This run uses the IHP SG13G2 PDK with a modified .lib file. The gates' delay, capacitance and power values were changed, so the results differ from those of the original IHP SG13G2. The other PDK files (.lef, .gds, wire RC) are unchanged.

File: src/rtl/uart_tx_fifo.sv
// Buffered UART transmitter: a FIFO behind a valid/ready write port feeding a
// framer with configurable data width, parity and stop bits.
module uart_tx_fifo #(
  parameter int CLK_PER_BAUD = 2604,
  parameter int DATA_BITS    = 8,
  parameter int PARITY       = 0,
  parameter int STOP_BITS    = 1,
  parameter int FIFO_DEPTH   = 16
) (
  input  logic                          clk,
  input  logic                          rst,
  input  logic [DATA_BITS-1:0]          tx_data,
  input  logic                          tx_valid,
  output logic                          tx_ready,
  output logic                          tx,
  output logic                          busy,
  output logic                          done,
  output logic [$clog2(FIFO_DEPTH):0]   fifo_count
);

  localparam int AW = $clog2(FIFO_DEPTH);
  localparam int BW = $clog2(CLK_PER_BAUD);

  localparam logic [BW-1:0] BAUD_LAST = BW'(CLK_PER_BAUD - 1);
  localparam logic [3:0]    DATA_LAST = 4'(DATA_BITS - 1);
  localparam logic [3:0]    STOP_LAST = 4'(STOP_BITS - 1);
  localparam logic [AW:0]   CNT_FULL  = (AW+1)'(FIFO_DEPTH);
  localparam logic [AW:0]   CNT_ONE   = (AW+1)'(1);

  localparam logic [2:0] S_IDLE  = 3'd0;
  localparam logic [2:0] S_START = 3'd1;
  localparam logic [2:0] S_DATA  = 3'd2;
  localparam logic [2:0] S_PAR   = 3'd3;
  localparam logic [2:0] S_STOP  = 3'd4;

  if (CLK_PER_BAUD < 2) begin : g_bad_cpb
    $error("uart_tx_fifo: CLK_PER_BAUD must be >= 2");
  end
  if (DATA_BITS < 5 || DATA_BITS > 9) begin : g_bad_data_bits
    $error("uart_tx_fifo: DATA_BITS must be in 5..9");
  end
  if (PARITY < 0 || PARITY > 2) begin : g_bad_parity
    $error("uart_tx_fifo: PARITY must be 0, 1 or 2");
  end
  if (STOP_BITS < 1 || STOP_BITS > 2) begin : g_bad_stop_bits
    $error("uart_tx_fifo: STOP_BITS must be 1 or 2");
  end
  if (FIFO_DEPTH < 2 || (FIFO_DEPTH & (FIFO_DEPTH - 1)) != 0) begin : g_bad_depth
    $error("uart_tx_fifo: FIFO_DEPTH must be a power of two >= 2");
  end

  logic [DATA_BITS-1:0] mem [FIFO_DEPTH];
  logic [AW-1:0]        wr_ptr;
  logic [AW-1:0]        rd_ptr;
  logic [AW:0]          count;

  logic [2:0]           state;
  logic [BW-1:0]        baud_cnt;
  logic [3:0]           bit_idx;
  logic [DATA_BITS-1:0] shift;
  logic                 par_bit;

  logic                 push;
  logic                 pop;
  logic                 bit_end;
  logic                 last_stop;
  logic [DATA_BITS-1:0] head;
  logic                 head_par;

  assign tx_ready   = (count != CNT_FULL);
  assign fifo_count = count;
  assign busy       = (state != S_IDLE);

  assign head      = mem[rd_ptr];
  assign head_par  = (PARITY == 2) ? (^head) : ~(^head);
  assign bit_end   = (baud_cnt == BAUD_LAST);
  assign last_stop = (state == S_STOP) && bit_end && (bit_idx == STOP_LAST);

  assign push = tx_valid && tx_ready;
  // A pop happens only where the framer starts a new frame: from IDLE, or
  // straight out of the final stop bit so back-to-back frames have no gap.
  assign pop  = (count != '0) && ((state == S_IDLE) || last_stop);

  always_ff @(posedge clk) begin
    if (push) begin
      mem[wr_ptr] <= tx_data;
    end
  end

  always_ff @(posedge clk) begin
    if (rst) begin
      wr_ptr <= '0;
      rd_ptr <= '0;
      count  <= '0;
    end else begin
      if (push) begin
        wr_ptr <= wr_ptr + AW'(1);
      end
      if (pop) begin
        rd_ptr <= rd_ptr + AW'(1);
      end
      case ({push, pop})
        2'b10:   count <= count + CNT_ONE;
        2'b01:   count <= count - CNT_ONE;
        default: count <= count;
      endcase
    end
  end

  always_ff @(posedge clk) begin
    if (rst) begin
      state    <= S_IDLE;
      baud_cnt <= '0;
      bit_idx  <= '0;
      shift    <= '0;
      par_bit  <= 1'b0;
      tx       <= 1'b1;
      done     <= 1'b0;
    end else begin
      done <= 1'b0;
      if (state != S_IDLE) begin
        baud_cnt <= bit_end ? '0 : baud_cnt + BW'(1);
      end
      case (state)
        S_IDLE: begin
          if (pop) begin
            state    <= S_START;
            shift    <= head;
            par_bit  <= head_par;
            baud_cnt <= '0;
            bit_idx  <= '0;
            tx       <= 1'b0;
          end
        end
        S_START: begin
          if (bit_end) begin
            state   <= S_DATA;
            bit_idx <= '0;
            tx      <= shift[0];
            shift   <= shift >> 1;
          end
        end
        S_DATA: begin
          if (bit_end) begin
            if (bit_idx == DATA_LAST) begin
              bit_idx <= '0;
              if (PARITY != 0) begin
                state <= S_PAR;
                tx    <= par_bit;
              end else begin
                state <= S_STOP;
                tx    <= 1'b1;
              end
            end else begin
              bit_idx <= bit_idx + 4'd1;
              tx      <= shift[0];
              shift   <= shift >> 1;
            end
          end
        end
        S_PAR: begin
          if (bit_end) begin
            state   <= S_STOP;
            bit_idx <= '0;
            tx      <= 1'b1;
          end
        end
        S_STOP: begin
          if (bit_end) begin
            if (bit_idx == STOP_LAST) begin
              done    <= 1'b1;
              bit_idx <= '0;
              if (pop) begin
                state   <= S_START;
                shift   <= head;
                par_bit <= head_par;
                tx      <= 1'b0;
              end else begin
                state <= S_IDLE;
              end
            end else begin
              bit_idx <= bit_idx + 4'd1;
            end
          end
        end
        default: begin
          state <= S_IDLE;
          tx    <= 1'b1;
        end
      endcase
    end
  end

endmodule

File: config.mk
export PLATFORM = ihp-sg13g2
export DESIGN_NAME = uart_tx_fifo
export DESIGN_NICKNAME = d
export VERILOG_FILES = /design/src/rtl/uart_tx_fifo.sv
export SDC_FILE = /design/constraint.sdc
export NUM_CORES = 1
export LEC_CHECK = 0
export ABC_AREA = 1
export BUFFER_PORTS_ARGS = -buffer_cell sg13g2_buf_4
export CAP_MARGIN = 30
export CORE_ASPECT_RATIO = 0.5
export CORE_UTILIZATION = 65
export DETAILED_ROUTE_END_ITERATION = 12
export GPL_ROUTABILITY_DRIVEN = 0
export LIB_FILES = /design/modified/sg13g2_stdcell_typ_1p20V_25C.lib
export PLACE_DENSITY = 0.85
export SETUP_SLACK_MARGIN = 0.15
export SLEW_MARGIN = 40
export SYNTH_ARGS = -nofsm -noshare
export SYNTH_HDL_FRONTEND = slang
export SYNTH_SLANG_ARGS = --single-unit
export TNS_END_PERCENT = 100
File: constraint.sdc
create_clock -name clk -period 3.8 [get_ports clk]
set_input_delay 0.19 -clock clk [delete_from_list [all_inputs] [get_ports clk]]
set_output_delay 0.19 -clock clk [all_outputs]
set_load 0.01 [all_outputs]
File: ihp-sg13g2_excerpts/config.mk
# From ihp-sg13g2/config.mk (excerpt)
# A value set with ?= is a default, which the design's own settings replace.
export DONT_USE_CELLS += \
sg13g2_lgcp_1 \
sg13g2_sighold \
sg13g2_slgcp_1 \
sg13g2_dfrbp_2
export IO_PLACER_V ?= Metal2
export IO_PLACER_H ?= Metal3
export CORE_MARGIN ?= 17.5
export PLACE_DENSITY ?= 0.65
export MIN_ROUTING_LAYER    ?= Metal2
export MAX_ROUTING_LAYER    ?= Metal5
File: ihp-sg13g2_excerpts/tech.lef
# From ihp-sg13g2/lef/sg13g2_tech.lef (excerpt)
LAYER Metal1
  TYPE ROUTING ;
  DIRECTION HORIZONTAL ;
  PITCH 0.42 ;
  WIDTH 0.16 ;
END Metal1
LAYER Metal2
  TYPE ROUTING ;
  DIRECTION VERTICAL ;
  PITCH 0.48 ;
  WIDTH 0.20 ;
END Metal2
LAYER Metal3
  TYPE ROUTING ;
  DIRECTION HORIZONTAL ;
  PITCH 0.42 ;
  WIDTH 0.20 ;
END Metal3
LAYER Metal4
  TYPE ROUTING ;
  DIRECTION VERTICAL ;
  PITCH 0.48 ;
  WIDTH 0.20 ;
END Metal4
LAYER Metal5
  TYPE ROUTING ;
  DIRECTION HORIZONTAL ;
  PITCH 0.42 ;
  WIDTH 0.20 ;
END Metal5
# From ihp-sg13g2/lef/sg13g2_stdcell.lef (excerpt)
SITE CoreSite
  CLASS CORE ;
  SIZE 0.48 BY 3.78 ;
END CoreSite
File: ihp-sg13g2_excerpts/setRC.tcl
# From ihp-sg13g2/setRC.tcl (excerpt)
# kohm/um and pF/um, for estimates until the routed wires are extracted.
set_layer_rc -layer Metal2 -resistance 2.53519E-03 -capacitance 1.69121E-04
set_layer_rc -layer Metal3 -resistance 1.54329E-03 -capacitance 1.82832E-04
set_layer_rc -layer Metal4 -resistance 6.31424E-04 -capacitance 1.66454E-04
set_layer_rc -layer Metal5 -resistance 6.84051E-04 -capacitance 8.57431E-05
set_wire_rc -signal -resistance 2.07259E-03 -capacitance 1.73072E-04
set_wire_rc -clock -resistance 2.48603E-03 -capacitance 1.44812E-04
File: ihp-sg13g2_excerpts/modified/cells.lib
/* Modified .lib (not the original IHP SG13G2 values) */
/* Excerpt of the modified library that the flow read. Cells: for some kinds of gate, the type with
   the most total area after synthesis of run 1. It also covers part of the worst setup path after
   synthesis of run 1. Some of that path's arcs have their delay table, with only the index points
   near the path's slews and loads. Further tables are examples, with their first few index points
   only. Other cells, attributes and tables are omitted. */
/* /design/modified/sg13g2_stdcell_typ_1p20V_25C.lib (modified) */
library (sg13g2_stdcell_typ_1p20V_25C) {
  delay_model : table_lookup;
  capacitive_load_unit (1,pf);
  leakage_power_unit : "1pW";
  time_unit : "1ns";
  voltage_unit : "1V";
  nom_voltage : 1.2;
  power_lut_template (POWER_7x7ds1) {
    variable_1 : input_transition_time;
    variable_2 : total_output_net_capacitance;
  }
  lu_table_template (TIMING_DELAY_7x7ds1) {
    variable_1 : input_net_transition;
    variable_2 : total_output_net_capacitance;
  }
  power_lut_template (passive_POWER_7x1ds1) {
    variable_1 : input_transition_time;
  }
  cell (sg13g2_a21oi_1) {
    area : 9.072;
    cell_leakage_power : 153.399;
    pin (Y) {
      direction : "output";
      function : "!((A1*A2)+B1)";
      timing () {
        related_pin : "A1";
        timing_sense : negative_unate;
        timing_type : combinational;
        cell_rise (TIMING_DELAY_7x7ds1) {
          index_1 ("0.0186, 0.0966");
          index_2 ("0.001, 0.0234, 0.039");
          values ( \
            "0.0445647, 0.169768, 0.255299", \
            "0.0690154, 0.200604, 0.286538" \
          );
        }
      }
      internal_power () {
        related_pin : "B1";
        rise_power (POWER_7x7ds1) {
          index_1 ("0.0186, 0.0966");
          index_2 ("0.001, 0.0234, 0.039");
          values ( \
            "0.00182997, 0.00219508, 0.0021614", \
            "0.00178146, 0.00199201, 0.0020312" \
          );
        }
      }
    }
    pin (A1) {
      direction : "input";
      capacitance : 0.00241114;
    }
    pin (A2) {
      direction : "input";
      capacitance : 0.00243959;
    }
    pin (B1) {
      direction : "input";
      capacitance : 0.00230263;
    }
  }
  cell (sg13g2_and2_1) {
    area : 9.072;
    cell_leakage_power : 253.202;
    pin (X) {
      direction : "output";
      function : "(A*B)";
      timing () {
        related_pin : "A";
        timing_sense : positive_unate;
        timing_type : combinational;
        cell_rise (TIMING_DELAY_7x7ds1) {
          index_1 ("0.0186, 0.0966, 0.174");
          index_2 ("0.001, 0.0234, 0.039");
          values ( \
            "0.0662975, 0.135082, 0.178785", \
            "0.0984872, 0.168245, 0.211872", \
            "0.119611, 0.190195, 0.234048" \
          );
        }
      }
    }
    pin (A) {
      direction : "input";
      capacitance : 0.00233916;
    }
    pin (B) {
      direction : "input";
      capacitance : 0.00233323;
    }
  }
  cell (sg13g2_buf_1) {
    area : 7.2576;
    cell_leakage_power : 132.38;
    pin (X) {
      direction : "output";
      function : "A";
    }
    pin (A) {
      direction : "input";
      capacitance : 0.00201442;
    }
  }
  cell (sg13g2_buf_8) {
    area : 23.5872;
    pin (X) {
      direction : "output";
      function : "A";
      timing () {
        related_pin : "A";
        timing_sense : positive_unate;
        timing_type : combinational;
        cell_rise (TIMING_DELAY_7x7ds1) {
          index_1 ("0.0186, 0.0966");
          index_2 ("0.001, 0.1872");
          values ( \
            "0.0810121, 0.186631", \
            "0.135834, 0.243158" \
          );
        }
      }
    }
    pin (A) {
      direction : "input";
      capacitance : 0.00762354;
    }
  }
  cell (sg13g2_dfrbpq_1) {
    area : 48.9888;
    cell_leakage_power : 1077.19;
    pin (Q) {
      direction : "output";
      function : "IQ";
      timing () {
        related_pin : "CLK";
        timing_sense : non_unate;
        timing_type : rising_edge;
        cell_rise (TIMING_DELAY_7x7ds1) {
          index_1 ("0.0186, 0.0966");
          index_2 ("0.001, 0.0234, 0.039");
          values ( \
            "0.179759, 0.254789, 0.304603", \
            "0.222965, 0.298657, 0.348604" \
          );
        }
      }
    }
    pin (CLK) {
      direction : "input";
      capacitance : 0.00249271;
      internal_power () {
        rise_power (passive_POWER_7x1ds1) {
          index_1 ("0.0186, 0.0966");
          values ( \
            "0.0100526, 0.00970106" \
          );
        }
      }
    }
    pin (D) {
      direction : "input";
      capacitance : 0.00127766;
    }
    pin (RESET_B) {
      direction : "input";
      capacitance : 0.00457799;
    }
    ff (IQ,IQN) {
      clear : "RESET_B'";
      clocked_on : "CLK";
      next_state : "D";
    }
  }
  cell (sg13g2_inv_1) {
    area : 5.4432;
    cell_leakage_power : 106.475;
    pin (Y) {
      direction : "output";
      function : "!(A)";
    }
    pin (A) {
      direction : "input";
      capacitance : 0.00283878;
    }
  }
  cell (sg13g2_inv_4) {
    area : 10.8864;
    pin (Y) {
      direction : "output";
      function : "!(A)";
      timing () {
        related_pin : "A";
        timing_sense : negative_unate;
        timing_type : combinational;
        cell_rise (TIMING_DELAY_7x7ds1) {
          index_1 ("0.0186, 0.0966, 0.174");
          index_2 ("0.001, 0.0936");
          values ( \
            "0.0190494, 0.0962269", \
            "0.0354152, 0.144579", \
            "0.0432868, 0.182788" \
          );
        }
      }
    }
    pin (A) {
      direction : "input";
      capacitance : 0.0111089;
    }
  }
  cell (sg13g2_nand2_2) {
    area : 10.8864;
    cell_leakage_power : 200.744;
    pin (Y) {
      direction : "output";
      function : "!(A*B)";
      timing () {
        related_pin : "A";
        timing_sense : negative_unate;
        timing_type : combinational;
        cell_fall (TIMING_DELAY_7x7ds1) {
          index_1 ("0.0186, 0.0966, 0.174");
          index_2 ("0.001, 0.0468, 0.078");
          values ( \
            "0.0424713, 0.196585, 0.298327", \
            "0.0744562, 0.259924, 0.362902", \
            "0.0925029, 0.31494, 0.424235" \
          );
        }
      }
    }
    pin (A) {
      direction : "input";
      capacitance : 0.00570345;
    }
    pin (B) {
      direction : "input";
      capacitance : 0.00582739;
    }
  }
  cell (sg13g2_nor2_1) {
    area : 7.2576;
    cell_leakage_power : 145.945;
    pin (Y) {
      direction : "output";
      function : "!(A+B)";
      timing () {
        related_pin : "B";
        timing_sense : negative_unate;
        timing_type : combinational;
        cell_rise (TIMING_DELAY_7x7ds1) {
          index_1 ("0.0186, 0.0966");
          index_2 ("0.001, 0.0234, 0.039");
          values ( \
            "0.0311905, 0.147738, 0.22702", \
            "0.0513201, 0.178805, 0.258175" \
          );
        }
      }
      internal_power () {
        related_pin : "B";
        rise_power (POWER_7x7ds1) {
          index_1 ("0.0186, 0.0966");
          index_2 ("0.001, 0.0234, 0.039");
          values ( \
            "0.00255497, 0.00303285, 0.00303571", \
            "0.00245955, 0.00274313, 0.00278376" \
          );
        }
      }
    }
    pin (A) {
      direction : "input";
      capacitance : 0.00307109;
    }
    pin (B) {
      direction : "input";
      capacitance : 0.00294825;
    }
  }
  cell (sg13g2_nor2_2) {
    area : 10.8864;
    pin (Y) {
      direction : "output";
      function : "!(A+B)";
      timing () {
        related_pin : "B";
        timing_sense : negative_unate;
        timing_type : combinational;
        cell_rise (TIMING_DELAY_7x7ds1) {
          index_1 ("0.0186, 0.0966, 0.174");
          index_2 ("0.001, 0.0234, 0.039");
          values ( \
            "0.0273336, 0.0873991, 0.127578", \
            "0.0453947, 0.117253, 0.158334", \
            "0.0546885, 0.142219, 0.186934" \
          );
        }
      }
    }
    pin (A) {
      direction : "input";
      capacitance : 0.00586135;
    }
    pin (B) {
      direction : "input";
      capacitance : 0.00566036;
    }
  }
  cell (sg13g2_nor2b_2) {
    area : 12.7008;
    pin (Y) {
      direction : "output";
      function : "!(A+!B_N)";
      timing () {
        related_pin : "B_N";
        timing_sense : positive_unate;
        timing_type : combinational;
        cell_rise (TIMING_DELAY_7x7ds1) {
          index_1 ("0.0186, 0.0966");
          index_2 ("0.001, 0.0468");
          values ( \
            "0.0691304, 0.188304", \
            "0.102594, 0.221872" \
          );
        }
      }
    }
    pin (A) {
      direction : "input";
      capacitance : 0.00572837;
    }
    pin (B_N) {
      direction : "input";
      capacitance : 0.00270727;
    }
  }
  cell (sg13g2_o21ai_1) {
    area : 9.072;
    cell_leakage_power : 132.972;
    pin (Y) {
      direction : "output";
      function : "!((A1+A2)*B1)";
      timing () {
        related_pin : "A1";
        timing_sense : negative_unate;
        timing_type : combinational;
        cell_rise (TIMING_DELAY_7x7ds1) {
          index_1 ("0.0186, 0.0966, 0.174");
          index_2 ("0.001, 0.0234");
          values ( \
            "0.103604, 0.346622", \
            "0.14779, 0.39685", \
            "0.17652, 0.439836" \
          );
        }
      }
    }
    pin (A1) {
      direction : "input";
      capacitance : 0.00357384;
    }
    pin (A2) {
      direction : "input";
      capacitance : 0.00354104;
    }
    pin (B1) {
      direction : "input";
      capacitance : 0.00340221;
    }
  }
  cell (sg13g2_tiehi) {
    area : 7.2576;
    cell_leakage_power : 105.68;
    pin (L_HI) {
      direction : "output";
      function : "1";
    }
  }
  cell (sg13g2_xnor2_1) {
    area : 14.5152;
    cell_leakage_power : 329.156;
    pin (Y) {
      direction : "output";
      function : "!(A^B)";
      timing () {
        related_pin : "A";
        timing_sense : non_unate;
        timing_type : combinational;
        cell_rise (TIMING_DELAY_7x7ds1) {
          index_1 ("0.0186, 0.0966, 0.174");
          index_2 ("0.001, 0.0234, 0.039");
          values ( \
            "0.0571159, 0.195736, 0.290164", \
            "0.0860347, 0.229512, 0.324323", \
            "0.104, 0.258685, 0.354315" \
          );
        }
      }
    }
    pin (A) {
      direction : "input";
      capacitance : 0.00663371;
    }
    pin (B) {
      direction : "input";
      capacitance : 0.00600421;
    }
  }
}
# results with the modified .lib
# Word level (Yosys, flattened, before mapping)
# Memories as Yosys holds them, arrays and structs flattened. A register that Yosys moved wholly into a read port is not among the register bits.
# Cells that the tools add are included.
# word_totals
regBits	42
ramBits	128
input_bits	11
wordCells	95
n_memories	1
# mem_list
memory	words	width	read_ports	rd_clocked_by_memory_dff	wr	line_no	text
mem	16	8	1	1	1	52	logic [DATA_BITS-1:0] mem [FIFO_DEPTH];
# classes
add_sub_neg	6
eq_ne	18
muxes	41
bitwise_logic	2
n_reduce_logical	18
# op_table
cell	count
$mux W12	4
$mux W8	6
$mux W4	8
$pmux W8 S4	1
$mux W3	7
$pmux W4 S4	1
$pmux W3 S5	1
$ne A2 B2 Y1 const B	7
$add A12 B1 Y12 const B	1
$add A4 B1 Y4 const B	3
$eq A12 B12 Y1 const B	1
$mux W1	11
$pmux W5 S2	1
$reduce_and A5 Y1	2
$reduce_bool A4 Y1	2
$reduce_and A7 Y1	1
$eq A3 B2 Y1 const B	2
$reduce_and A6 Y1	1
$add A5 B1 Y5 const B	1
$ne A5 B5 Y1 const B	1
$pmux W1 S5	1
$reduce_bool A5 Y1	1
$sub A5 B1 Y5 const B	1
$eq A4 B3 Y1 const B	1
14 further kinds	19

# Longest topological paths before layout
# Gate-level depths: netlist of run 1.
# logic_depth
word_depth	9
mapped_depth	15

# Worst setup path after synthesis of run 1
# Ideal clock, no wire load.
# synth_path
kind	reg2reg
startpoint	register state[1]
endpoint	register baud_cnt[11]
arrival_ns	1.335
setup_slack_ns	2.326
stages_incl_launch_ff	16
n_path_buf	1
synth_period_minus_slack_ns	1.474
path_cell_list	dfrbpq_1 buf_8 nor2_2 inv_4 nor2_2 nor2_2 inv_2 nor3_2 nand2_2 nor3_2 nand2_2 nor3_2 nor2b_2 nand2_2 nor2_1 nor3_1
# synth_via
elab_chain_cells	7
word_cells_on_any_way	10
# synth_rtl
element	line_no	text
start, declared	57	logic [2:0] state;
start signal, assigned	112	state <= S_IDLE;
start signal, assigned	127	state <= S_START;
start signal, assigned	137	state <= S_DATA;
$eq A3 B3 Y1	77	assign last_stop = (state == S_STOP) && bit_end && (bit_idx == STOP_LAST);
$logic_and A1 B1 Y1 (2 in series)	77	
$logic_or A1 B1 Y1	82	assign pop = (count != '0) && ((state == S_IDLE) || last_stop);
$logic_and A1 B1 Y1	82	
$mux W12	126	if (pop) begin
$mux W12 *	124	case (state)
end signal, assigned	122	baud_cnt <= bit_end ? '0 : baud_cnt + BW'(1);
end, declared	58	logic [BW-1:0] baud_cnt;
# Every way passes the cells marked *; elsewhere a longest branch is shown, timed or not.
# A chain may end at the register's enable or synchronous reset.

# The excerpt's cells in the synthesized netlist of run 1
# synth_cell_usage
lib_cell	count	total_area_um2
dfrbpq_1	174	8524.1
nor2_1	346	2511.1
a21oi_1	177	1605.7
inv_1	82	446.3
buf_1	34	246.8
nor2_2	21	228.6
nand2_2	5	54.4
buf_8	2	47.2
o21ai_1	4	36.3
xnor2_1	2	29.0
and2_1	2	18.1
nor2b_2	1	12.7
inv_4	1	10.9
tiehi	1	7.3
other types (13)	200	1861.5
all cells	1052	15640.1

# Slew, load and delay along the worst setup path after synthesis of run 1
# Ideal clock, no wire load.
# synth_path_start
kind	reg2reg
launch_clk_at_ns	0.0000
# synth_path_arcs
lib_cell	arc	edge_in_out	input_transition_ns	load_pF	cell_delay_ns
dfrbpq_1	CLK -> Q	rise -> rise	0.0000	0.0078	0.1920
buf_8	A -> X	rise -> rise	0.0495	0.0166	0.1117
nor2_2	A -> Y	rise -> fall	0.0338	0.0240	0.0525
inv_4	A -> Y	fall -> rise	0.0488	0.0058	0.0300
nor2_2	B -> Y	rise -> fall	0.0220	0.0167	0.0359
nor2_2	B -> Y	fall -> rise	0.0352	0.0117	0.0612
inv_2	A -> Y	rise -> fall	0.0601	0.0083	0.0427
nor3_2	C -> Y	fall -> rise	0.0297	0.0118	0.0869
nand2_2	A -> Y	rise -> fall	0.0974	0.0111	0.1157
nor3_2	C -> Y	fall -> rise	0.0888	0.0119	0.1036
nand2_2	A -> Y	rise -> fall	0.1043	0.0111	0.1180
nor3_2	C -> Y	fall -> rise	0.0905	0.0088	0.0916
nor2b_2	B_N -> Y	rise -> rise	0.0889	0.0142	0.1337
nand2_2	A -> Y	rise -> fall	0.0696	0.0052	0.0792
nor2_1	B -> Y	fall -> rise	0.0572	0.0030	0.0521
nor3_1	C -> Y	rise -> fall	0.0450	0.0013	0.0286
# synth_capture
arrival_ns	1.3354
t_required_ns	3.6611
setup_slack_ns	2.3258

# results with the modified .lib
==> results of run 1 <==
## sequential cells by signal, indices dropped and copies added, names as in the netlist, named ones only
name / cells
fifo_count: 5
state: 3
mem: 128
baud_cnt: 12
shift: 8
wr_ptr: 4
rd_ptr: 4
tx: 1
bit_idx: 4
done: 1
## stage by stage
| stage | utilization (%) | cell area (µm²) |
|---|---|---|
| 2_1_floorplan | - | 16900 |
| 3_3_place_gp | 74.7 | 17300 |
| 3_5_place_dp | 74.7 | 17300 |
| 4_1_cts | 82.0 | 19000 |
| 5_1_grt | 82.0 | 19000 |
| 6_report | 82.0 | 19000 |
## path summary, 6_finish.rpt
| kind | startpoint | end | slack (ns) |
|---|---|---|---|
| worst max-delay path | flip-flop | shift[2] | 1.58 |
| worst min-delay path | tx_data[7] | mem[7][7] | 0.16 |
| worst max register to register | flip-flop | shift[2] | 1.58 |
| worst min register to register | mem[7][7] | mem[7][7] | 0.32 |
## per-layer routing
layer | vias up | global-route usage (%)
Metal4 | 9 | 0.118
Metal3 | 292 | 18.1
Metal5 | - | 0
Metal1 | 3948 | -
Metal2 | 3606 | 28.2
## what timing repair did
| item | CTS | global route |
|---|---|---|
| setup buffers | 0 | 0 |
| gates resized for setup | 0 | 0 |
| hold endpoints to repair | 19 | 0 |
| hold buffers | 8 | 0 |
## cell usage in the layout (no fill, tap or decap), types with 2 or more instances in the layout
cell type,synthesis,final
inv_2,5,5
nor2_2,21,21
inv_1,82,96
nand2_2,5,5
nor2b_1,16,16
nand3_1,3,3
dfrbpq_1,174,174
a21oi_1,177,177
nor4_1,2,2
a221oi_1,3,3
buf_4,1,19
xnor2_1,2,2
nor3_2,4,4
and2_1,2,2
o21ai_1,4,4
tiehi,1,174
buf_1,34,87
dlygate4sd3_1,0,8
buf_8,2,33
nand2_1,6,6
nor2_1,346,346
nor3_1,135,135
buf_16,0,16
## area by class of cell
type                       count  area (µm²)
sequential                   174        8520
multi-input combinational    730        6110
clock inverter                14        76.2
clock buffer                  49        1500
timing repair buffer         114        1040
tie                          174        1260
inverter                      88         494
fill                         895        4160
## worst reg2reg max path, stage delays in order (launching register included)
cell and delay (ns):
dfrbpq_1 0.26, inv_1 0.16, buf_1 0.33, buf_1 0.34
buf_1 0.30, nor2_1 0.07, nor3_1 0.08, nor3_1 0.06
nor3_1 0.17, nor2_1 0.06, nor2_1 0.05, a21oi_1 0.04
nor2_1 0.07, a21oi_1 0.04, nor2_1 0.05
## cell usage after synthesis (all sizes together)
master,instances
a21oi,178
inv,88
nand2,11
o21ai,4
nor2b,17
a221oi,3
xnor2,2
xor2,1
buf,59
tiehi,1
a22oi,1
nor2,367
dfrbpq,174
and2,2
nor3,139
nand3,3
nor4,2
## cell families (layout without fill, tap and decap cells)
| logic type | after synthesis | in the layout | synth area share (%) |
|---|---|---|---|
| buf+inv | 147 | 265 | 6.40 |
| flops | 174 | 174 | 54.5 |
| compound gates | 186 | 186 | 10.9 |
| xor+xnor | 3 | 3 | 0.278 |
| simple gates | 541 | 541 | 27.8 |
| other cells | 1 | 174 | 0.0464 |
## power breakdown
group | internal, µW | total, µW | switching [µW]
sequential | 2640 | 2800 | 154
combinational | 439 | 1140 | 700
clock | 1360 | 1920 | 559
==> results by stage, run 1 <==
Critical path:
- STA classifies the critical path endpoint as a flip-flop.
- The worst setup path is of the flip-flop to flip-flop kind.
- The cell repeated most along the worst path is nor2_1.
- On the worst path, the slowest cell contributes a delay of roughly 0.34 ns.
- The logic depth of the worst path, buffers included is 14.
- The largest fanout of any net on the critical path is 8.
- The data arrival time of the worst path is roughly 2.6 ns.
- The number of buffer and inverter stages on the critical path is 4.
- The kind of cell adding the most delay to the critical path is buffers and inverters.
- The library cell contributing the largest single delay on the critical path is buf_1.
- The critical path data required time is 4.21 ns.
- The worst setup path is launched from a flip-flop.
- The signal on the critical path passes through inv_1, buf_1, buf_1, buf_1, nor2_1, nor3_1, nor3_1, nor3_1, nor2_1, nor2_1, a21oi_1, nor2_1, a21oi_1, nor2_1.
- The worst reg2reg path depth is 14.

STA:
- Headroom to the max-slew limit came out at a little under nine tenths.
- The number of failing setup endpoints in the final timing report is 0.
- The clock arrives with 0.00986 ns of skew.
- The worst hold slack is approximately 0.16 ns.
- The final worst-path setup slack is roughly 1.6 ns.
- At the pin with the least slew margin, the transition time is about 0.37 ns.
- The number of max-fanout violations in the final report came to 1.
- The highest achievable clock rate is roughly 0.45 GHz.
- Setup total negative slack on the finished layout was measured at 0 ns.
- The post-route minimum period is approximately 2.2 ns.
- Setup repair after global routing left no endpoint under its margin.
- The count of final hold-check violations is 0.
- The final period utilization is just under 60%.
- The count of pins over their slew limit is 0.

Min path:
- The cell depth of the worst min-delay path is 4.
- The worst min-delay path class is input port to flip-flop.

Global route:
- Summed over all layers, the global routing overflow is 0.
- Entering global routing, the biggest net connects 17 pins.
- The number of global-route vias before repair came to between 7,000 and 8,000.
- The first global-routing pass estimated roughly 50,000 µm of wire.
- The number of antenna violations at the first check in global routing is 0.
- The overall global routing resource usage is a little under an eighth.

Power:
- The design draws just under 6000 µW.
- In this run the static leakage power is 0.678 µW.
- The worst-case IR drop observed on VDD is between 3 and 4 mV.
- For this design the ratio of total power to cell area is 308 nW/µm².

Cells and area:
- From synthesis to final layout, the design area changed by 21.5%.
- The net count reported at finish is around 1,300.
- The post-layout instance count excluding filler cells is around 1,300.
- The antenna diode count is 0.
- The post-route netlist has under 10% of its cells at a drive strength greater than 1.

Route:
- The number of DRC violations after detailed-routing iteration 0 is approximately 510.
- For this block, wires on Metal2 add up to roughly 16,000 µm.
- The first detailed-routing pass ran for 5 iterations.
- The length of routed Metal4 wiring is around 1600 µm.
- In the routed design, unresolved DRC markers number 0.
- Signal routing reaches up to Metal5.
- The routed layout has a little under 8,000 vias.
- The routed length on Metal3 is 13,700 µm.
- The detail route stage leaves a number of antenna-violating nets equal to 0.
- The average detailed-routed wire length per instance is 23.0 µm.
- After detailed routing, the number of vias per cell comes to approximately 6.
- After detailed routing, the total wire length is ~31,000 µm.

Outcome:
- The final reports fail on max-fanout violations.
- The flow ran to the end, but the final reports show violations.

CTS:
- The number of levels the H-tree was split into is 5.
- Clock-pin slew was measured on the worst setup and hold paths at about 0.040 ns.
- The clock latency on the worst-skew pair is roughly 0.55 ns.
- The number of clock sinks seen by CTS is 174.
- The tree is rooted in a buf_8.
- The maximum count of clock buffers along a single path is 3.
- The CTS tree is built.
- The clock buffer count from CTS is 49.

Yosys:
- The total standard cell area after synthesis is between 15,000 and 20,000 µm².
- dfrbpq_1 takes more of the synthesized area than any other cell.
- The share of Yosys cell area claimed by the top area cell type is approximately 55%.
- Synthesis handed over a netlist of 1,052 instances.
- The number of flip-flops and latches in the synthesized netlist is 174.
- For this run, the register share of the synthesized area comes to 54.5%.
- For this run, the number of Yosys warnings is 1.
- Sorting the synthesized cells by area gives the leading types as dfrbpq_1 55%, nor2_1 16%, a21oi_1 10%.
- The mean post-synth cell area is 14.9 µm².
- Counting distinct cell types in the post-synthesis netlist gives 27.

Run:
- The tool flagged a number of max-cap violations equal to 0.

Placement:
- The wire-length estimate of the detail-placed layout is 23,000 µm.
- Buffers placed on the I/O ports in this run total 19.
- Before CTS, the worst setup slack after placement is about 1.7 ns.
- The placed cell count is roughly 1,300.

Floorplan:
- The number of top-level design ports is 20.
- The die outline height is 145 µm.
- The overall die area is 36,800 µm².
- The number of well taps is 0.
- The initial core utilization is just under 70%.
- The die width is between 200 and 300 µm.
- After floorplanning, the core was divided into 28 placement rows.
- The region available for standard cell placement spans about 23,000 µm².
(Power assumes the default switching activity.)
==> run 2: changes to the inputs <==
Settings changed: ABC_AREA 1 to 0, CORE_UTILIZATION 65 to 56, PLACE_DENSITY 0.85 to 0.78.
Clock period 3.8 ns to 2 ns, I/O delays scaled along.
# results with the modified .lib
==> results by stage, run 2 <==
Outcome:
- The flow ran to the end, but the final reports show violations.
- The checks that failed: max-fanout violations.

Yosys:
- By area the synthesized netlist is led by dfrbpq_1 54%, mux2_1 16%, mux4_1 7.7%.
- In this run, synthesis produced a sequential element count of ~170.
- The most used flip-flop cell after synthesis is dfrbpq_1.
- The mean post-synth cell area is around 22 µm².
- The share of the Yosys chip area taken by registers is 53.8%.
- The leading area contributor after synthesis is dfrbpq_1.
- The synthesized design devotes to its leading area cell type approximately 54% of total area.
- For this run, the number of Yosys warnings is 1.
- The number of distinct library cells after synthesis is 35.
- By instance count, the leading cell after synthesis is dfrbpq_1.
- Counting instances in the post-synthesis netlist gives the leading cell types as 174 x dfrbpq_1, 141 x mux2_1, 45 x nor2_1.
- The gate count of the mapped netlist is 715.
- The total standard cell area after synthesis is between 15,000 and 20,000 µm².

Power:
- The total power of the final layout is about 11,000 µW.
- The maximum vdd ir drop is between 6 and 7 mV.
- In this run the static leakage power is about 1.2 µW.
- The power density of the placed cells is 583 nW/µm².

CTS:
- The later pin in the worst-skew pair is clocked with a latency of around 0.54 ns.
- The number of levels the H-tree was split into is 5.
- The tree is rooted in a buf_8.
- No sink is reached through more buffers than the 3 on the longest clock path.
- Clock-pin slew was measured on the worst setup and hold paths at 0.04 ns.
- The clock buffer count from CTS is just under 50.
- The CTS tree is built.
- The number of clock sinks seen by CTS is 174.

Floorplan:
- The core outline area is between 20,000 and 30,000 µm².
- The initial core utilization is between 50% and 60%.
- The number of top-level design ports is 20.
- Row generation in the floorplan step produced 31 rows.
- The die width is 273 µm.
- The number of well taps is 0.
- From bottom edge to top edge, the die measures about 150 µm.
- The die covers between 40,000 and 50,000 µm².

Route:
- For this block, the via count after detailed routing is 5,915.
- Dividing the detail-routed via count by the number of cells gives about 6.0.
- In the routed design, unresolved DRC markers number 0.
- The average detailed-routed wire length per instance is approximately 28 µm.
- The routed wire length is 27,200 µm.
- The first TritonRoute pass finished after 5 iterations.
- The number of nets still failing antenna checks after routing is 0.
- The first routing iteration left approximately 390 violations.

Global route:
- Entering global routing, the biggest net connects 17 pins.
- The remaining global-route overflow is 0.
- The first-pass GRT wire length is 42,600 µm.
- The overall global routing resource usage is approximately 8.6%.
- The number of global-route vias before repair is roughly 6,200.
- The number of antenna violations at the first check in global routing is 0.

STA:
- Setup violations remaining at the end of the flow were counted as 0.
- Across the routed clock network, the largest skew measured is approximately 0.0079 ns.
- The count of pins over their slew limit came to 0.
- The routed design could run at a clock period as short as between 1.5 and 2 ns.
- For this run, the top clock speed supported by timing is between 0.5 and 0.6 GHz.
- The final period utilization is 92.4%.
- At the pin with the least slew margin, the transition time is about 0.37 ns.
- The number of max-fanout violations in the final report is 1.
- Hold timing on the final database bottoms out at a slack of about 0.33 ns.
- Setup slack on the critical path of the routed design comes to ~0.15 ns.
- The count of final hold-check violations came to 0.
- Setup repair after global routing could not meet its margin everywhere.
- The worst slew slack as a fraction of its limit is 85.1%.

Cells and area:
- Ranked by flip-flop count, first place goes to mem.
- The net count of the finished layout is 981.
- The final non-filler cell area is about 19,000 µm².
- 0 antenna diodes ended up in the layout.
- The top cell types in the final layout, fill and taps aside, are 174 x tiehi, 165 x dfrbpq_1, 141 x mux2_1.
- In the final layout, the share of cells above drive strength 1 is around 12%.
- The largest registers in the layout are mem: 128 flops, baud_cnt: 12 flops, shift: 8 flops.
- The final core utilization is between 60 and 70%.
- In the final layout, the multi-input gates occupy around 6400 µm².
- Compared with the post-synthesis result, the final layout area differs by 20.7%.
- The library cell used most frequently in the layout, excluding fill and tap cells, is tiehi.
- The register with the most flip-flops in the layout has around 130 of them.
- The sequential cell area is around 8500 µm².
- After filler insertion, the fill cell instance count of the layout stands at 1,188.

Critical path:
- In this design, the stage delay of the slowest critical-path cell is 0.26 ns.
- On the critical path, the stage with the largest delay is an instance of buf_2.
- The launch point of the worst path is bit_idx[3].
- At the worst endpoint, the required time is 2.37 ns.
- The critical path endpoint category is a flip-flop.
- The critical path goes through nor4_2, buf_2, and3_1, a21oi_2, o21ai_1, buf_2, buf_1, nand4_1, o21ai_1.
- The startpoint of the most critical register-to-register path is bit_idx[3].
- The largest fanout of any net on the critical path is 8.
- The kind of launch point of the worst setup path is a flip-flop.
- The worst setup path is of the flip-flop to flip-flop kind.
- The cell family contributing the most delay on the critical path is buffers and inverters.
- The data arrival time of the worst path is 2.22 ns.
- The number of buffer and inverter stages on the critical path is 3.

Placement:
- The cell area after placement is around 17,000 µm².
- The worst-case setup slack after placement is 0.126 ns.
- Detailed placement finished with a half-perimeter wire length of about 19,000 µm.
- In this run the tool buffered the top-level ports with 19 buffer cells.

Min path:
- The startpoint of the most critical hold path is rst.
- The path class of the tightest hold or removal check is input port to flip-flop.

Run:
- The number of max-cap violations is 0.
==> run 2: changes by cell type in the layout (fill, tap and decap cells not counted), sizes merged, moves of 9 or more <==
cell | previous run | this run
mux2 | 0 | 141
nand2 | 11 | 31
nand2b | 0 | 11
a21oi | 178 | 20
inv | 102 | 37
nand3 | 3 | 18
nand4 | 0 | 16
xnor2 | 2 | 14
o21ai | 4 | 29
and2 | 2 | 11
nor3 | 139 | 12
nor2 | 367 | 45
mux4 | 0 | 32
==> run 2: worst paths after layout <==
| path | end | slack (ns) | cells after the start |
|---|---|---|---|
| max | shift[7] | 0.15 | 9 |
| min | fifo_count[2] | 0.33 | 3 |
| max reg2reg | shift[7] | 0.15 | 9 |
| min reg2reg | mem[13][4] | 0.35 | 1 |
==> run 2: routing by layer <==
metal	track usage (%)	routed length, µm
Metal4	0.144	769
Metal2	21.0	14400
Metal3	14.0	12000
Metal5	0	12
==> run 2: what timing repair did <==
action,4_1_cts,5_1_grt
setup buffers,0,15
pin swaps,1,13
resized for setup,3,22
setup endpoints to repair,7,32
hold buffers,10,0
cloned,0,0
hold endpoints to repair,59,0
==> run 2: cells by family after synthesis <==
logic type / after synthesis / synth area share (%)
flops: 174 / 53.8
mux: 173 / 23.8
simple gates: 172 / 9.58
buf+inv: 104 / 6.18
compound gates: 69 / 4.52
xor+xnor: 22 / 2.02
other cells: 1 / 0.0458
==> run 2: final cells by class <==
type	instances	share of cell area, %
inverter	23	0.664
clock inverter	14	0.399
tie	174	6.61
clock buffer	49	7.87
timing repair buffer	112	6.40
sequential	174	44.7
multi-input combinational	436	33.4
==> run 2: through the flow <==
step	setup TNS, ns	cells
6_report	0	982
2_1_floorplan	0	888
4_1_cts	0	967
3_5_place_dp	0	894
5_1_grt	-0.153	982
3_3_place_gp	0	894
==> run 2: worst reg2reg max path, stage by stage (launching register included) <==
cell      delay [ns]
dfrbpq_2        0.22
nor4_2          0.16
buf_2           0.18
and3_1          0.13
a21oi_2         0.07
o21ai_1         0.21
buf_2           0.26
buf_1           0.15
nand4_1         0.18
o21ai_1         0.12
==> run 2: power by group <==
group          switching, µW  total, µW  internal (µW)
sequential               260       5240           4980
clock                   1070       3660           2590
combinational           1090       2240           1150
total                   2420      11100           8720
==> run 3: changes to the inputs <==
==> constraint.sdc (replaced) <==
create_clock -name clk -period 2 [get_ports clk]
set_input_delay 0.2 -clock clk [delete_from_list [all_inputs] [get_ports clk]]
set_output_delay 0.2 -clock clk [all_outputs]
set_load 0.01 [all_outputs]
# results with the modified .lib
==> results by stage, run 3 (synthesis gave the netlist of run 2 again) <==
Critical path:
- The critical path goes through nor4_2, buf_2, and3_1, a21oi_2, o21ai_1, buf_4, nand4_1, o21ai_1.
- STA puts the critical path data arrival time at about 2.1 ns.
- STA classifies the critical path endpoint as a flip-flop.
- Counting stages on the worst path, the most repeated cell is o21ai_1.
- The critical setup path kind is flip-flop to flip-flop.
- The largest fanout of any net on the critical path is 8.
- The critical path data required time is 2.36 ns.
- The kind of launch point of the worst setup path is a flip-flop.
- On the worst path, the slowest cell contributes a delay of roughly 0.28 ns.
- The library cell contributing the largest single delay on the critical path is buf_4.

Global route:
- The pin count of the biggest net entering global routing is 17.
- Summed over all layers, the global routing overflow is 0.
- The first-pass GRT wire length is approximately 42,000 µm.
- Global routing used less than 1% of the available Metal4 tracks.
- The overall global routing resource usage is ~8.5%.
- Global routing used roughly 14% of the available Metal3 tracks.
- The number of antenna violations at the first check in global routing was 0.
- For this run, global-route usage on Metal2 was measured as approximately 20%.
- The global routing stage identified its most utilized layer as Metal2.
- The number of global-route vias before repair is between 6,000 and 7,000.

STA:
- Adding up every negative setup slack in the final design gives 0 ns.
- The count of final hold-check violations came to 0.
- Setup repair after global routing could not meet its margin everywhere.
- The count of pins over their slew limit is 0.
- At the pin with the least slew margin, the transition time is around 0.37 ns.
- For this run, the top clock speed supported by timing is roughly 0.56 GHz.
- For the finished layout, the period the worst path requires is around 1.8 ns.
- The number of max-fanout violations in the final report is 1.
- Setup violations remaining at the end of the flow were counted as 0.
- Hold timing on the final database bottoms out at a slack of 0.122 ns.
- Between clock sinks in the finished design, the worst skew comes to approximately 0.0079 ns.
- The worst slew slack as a fraction of its limit is ~85%.
- Dividing the final minimum period by the clock period gives between 80% and 90%.

Floorplan:
- The die width is around 270 µm.
- The region available for standard cell placement spans ~28,000 µm².
- In this run the count of I/O pins placed on the die edge is 20.
- The die outline height is 154 µm.
- The number of placement rows is 31.
- The design received a total of 0 well taps at floorplan.
- The die covers approximately 42,000 µm².
- The initial utilization of the core area, before any placement, comes to between 50% and 60%.

Cells and area:
- The register containing the most flip-flops in the final layout is mem.
- The register with the most flip-flops in the layout has approximately 130 of them.
- The final non-filler cell area is between 15,000 and 20,000 µm².
- The area growth from synthesis to layout is 20.5%.
- The net count reported at finish is between 900 and 1,000.
- In the layout the commonest cells are 174 x tiehi, 169 x dfrbpq_1, 141 x mux2_1.
- The fraction of layout cells with a size suffix above 1 is between 10% and 20%.
- The repair_antennas step left the layout with diodes totalling 0.
- The largest registers in the layout are mem: 128 flops, baud_cnt: 12 flops, shift: 8 flops.
- The final core utilization is roughly 69%.
- The commonest non-fill, non-tap cell in the layout is tiehi.

Route:
- The total number of vias is between 5,000 and 6,000.
- The first routing iteration left between 500 and 600 violations.
- For this run, design rule violations remaining after detail routing come to 0.
- The final layout contains routed wiring with a total length of about 27,000 µm.
- For this run, the detailed router's first-pass iteration total came to 4.
- The routed length on Metal3 is 11,900 µm.
- The number of nets still failing antenna checks after routing is 0.
- In the detailed route, the total length drawn on Metal4 is about 840 µm.
- The average detailed-routed wire length per instance is about 27 µm.
- After detailed routing, the number of vias per cell comes to between 5 and 6.
- In the final routing, the length of wire on Metal2 measures ~14,000 µm.

CTS:
- The later pin in the worst-skew pair is clocked with a latency of roughly 0.54 ns.
- The H-tree was split into 5 levels.
- The number of clock buffers added by TritonCTS is a little under 50.
- The root buffer selected by CTS is buf_8.
- The clock-pin slew on the worst setup and hold paths is 0.04 ns.
- TritonCTS built the clock tree.
- The number of clock sinks seen by CTS is 174.
- The maximum count of clock buffers along a single path is 3.

Power:
- The part of the total power dissipated in the clock network is about a third.
- The leakage component of the power is 1.25 µW.
- Net switching is between 20% and 30% of the power.
- For this design the ratio of total power to cell area is between 500 and 600 nW/µm².
- In this run the power spent charging and discharging nets is around 2400 µW.
- The combinational fraction of design power is around a fifth.
- Sequential cells burn a little under half of the power.
- The internal power is ~8700 µW.
- The worst-case IR drop observed on VDD is between 7 and 8 mV.

Outcome:
- The run finished, with violations left.
- The checks that failed: max-fanout violations.

Min path:
- In this run the worst hold path is classified as input port to flip-flop.

Placement:
- The cell area after placement is 17,200 µm².
- Detailed placement ended at an HPWL of 18,600 µm.
- The count of buffers added on input and output ports is 19.

Run:
- The tool flagged a number of max-cap violations equal to 0.
[run 3: changes by cell type in the layout (fill, tap and decap cells not counted), moves of 2 or more]
cell      before  now
a21oi_2        5    2
dfrbpq_2       9    5
dfrbpq_1     165  169
nor2b_1        7   10
a21oi_1       15   18
buf_4         19   22
nor2b_2        3    0
buf_1         55   47
buf_2         19   17
buf_8         42   44
[run 3: worst paths after layout]
kind,start,slack (ns),cells after the start,end
setup / recovery,bit_idx[2],0.22,8,shift[7]
hold / removal,tx_valid,0.12,5,fifo_count[1]
setup reg to reg,bit_idx[2],0.22,8,shift[7]
hold reg to reg,mem[7][2],0.35,1,mem[7][2]
[run 3: timing repair]
item                                    CTS  global route
hold endpoints to repair                 30             0
hold buffers                              9             0
setup buffers                             1             9
pin swaps                                 3             8
endpoints found under the setup margin   11           114
resized for setup                         2            17
[run 3: critical path: cells and delay by family (launching register included)]
kind	cells	cell delay, ns
AND/OR/NAND/NOR	3	0.49
buffers and inverters	2	0.46
AO/OA/AOI/OAI	3	0.43
flip-flops	1	0.23
[run 3: area by class of cell]
type | count | area [µm²]
inverter | 23 | 127
clock buffer | 49 | 1500
clock inverter | 14 | 76.2
sequential | 174 | 8530
timing repair buffer | 106 | 1220
multi-input combinational | 436 | 6360
fill | 1180 | 8760
tie | 174 | 1260
[run 3: power groups by stage]
stage               registers, µW  logic (µW)  clock network (µW)
global placement             5270        2080                   0
CTS                          5230        2170                3680
floorplan                    5160        1800                   0
detailed placement           5280        2110                   0
global route                 5280        2410                3840
finish                       5230        2210                3660
[run 3: layer usage]
layer / part of all wire, % / vias up
Metal1: - / 3018
Metal2: 52 / 2669
Metal3: 45 / 130
Metal4: 3.2 / 2
Metal5: 0.12 / -
[run 3: metrics by stage]
stage	setup WS, ns	power (µW)	std cells
3_5_place_dp	0.123	7400	894
3_3_place_gp	0.150	7340	894
6_report	0.222	11100	976
4_1_cts	0.154	11100	967
2_1_floorplan	0.262	6960	888
5_1_grt	0.101	11500	976
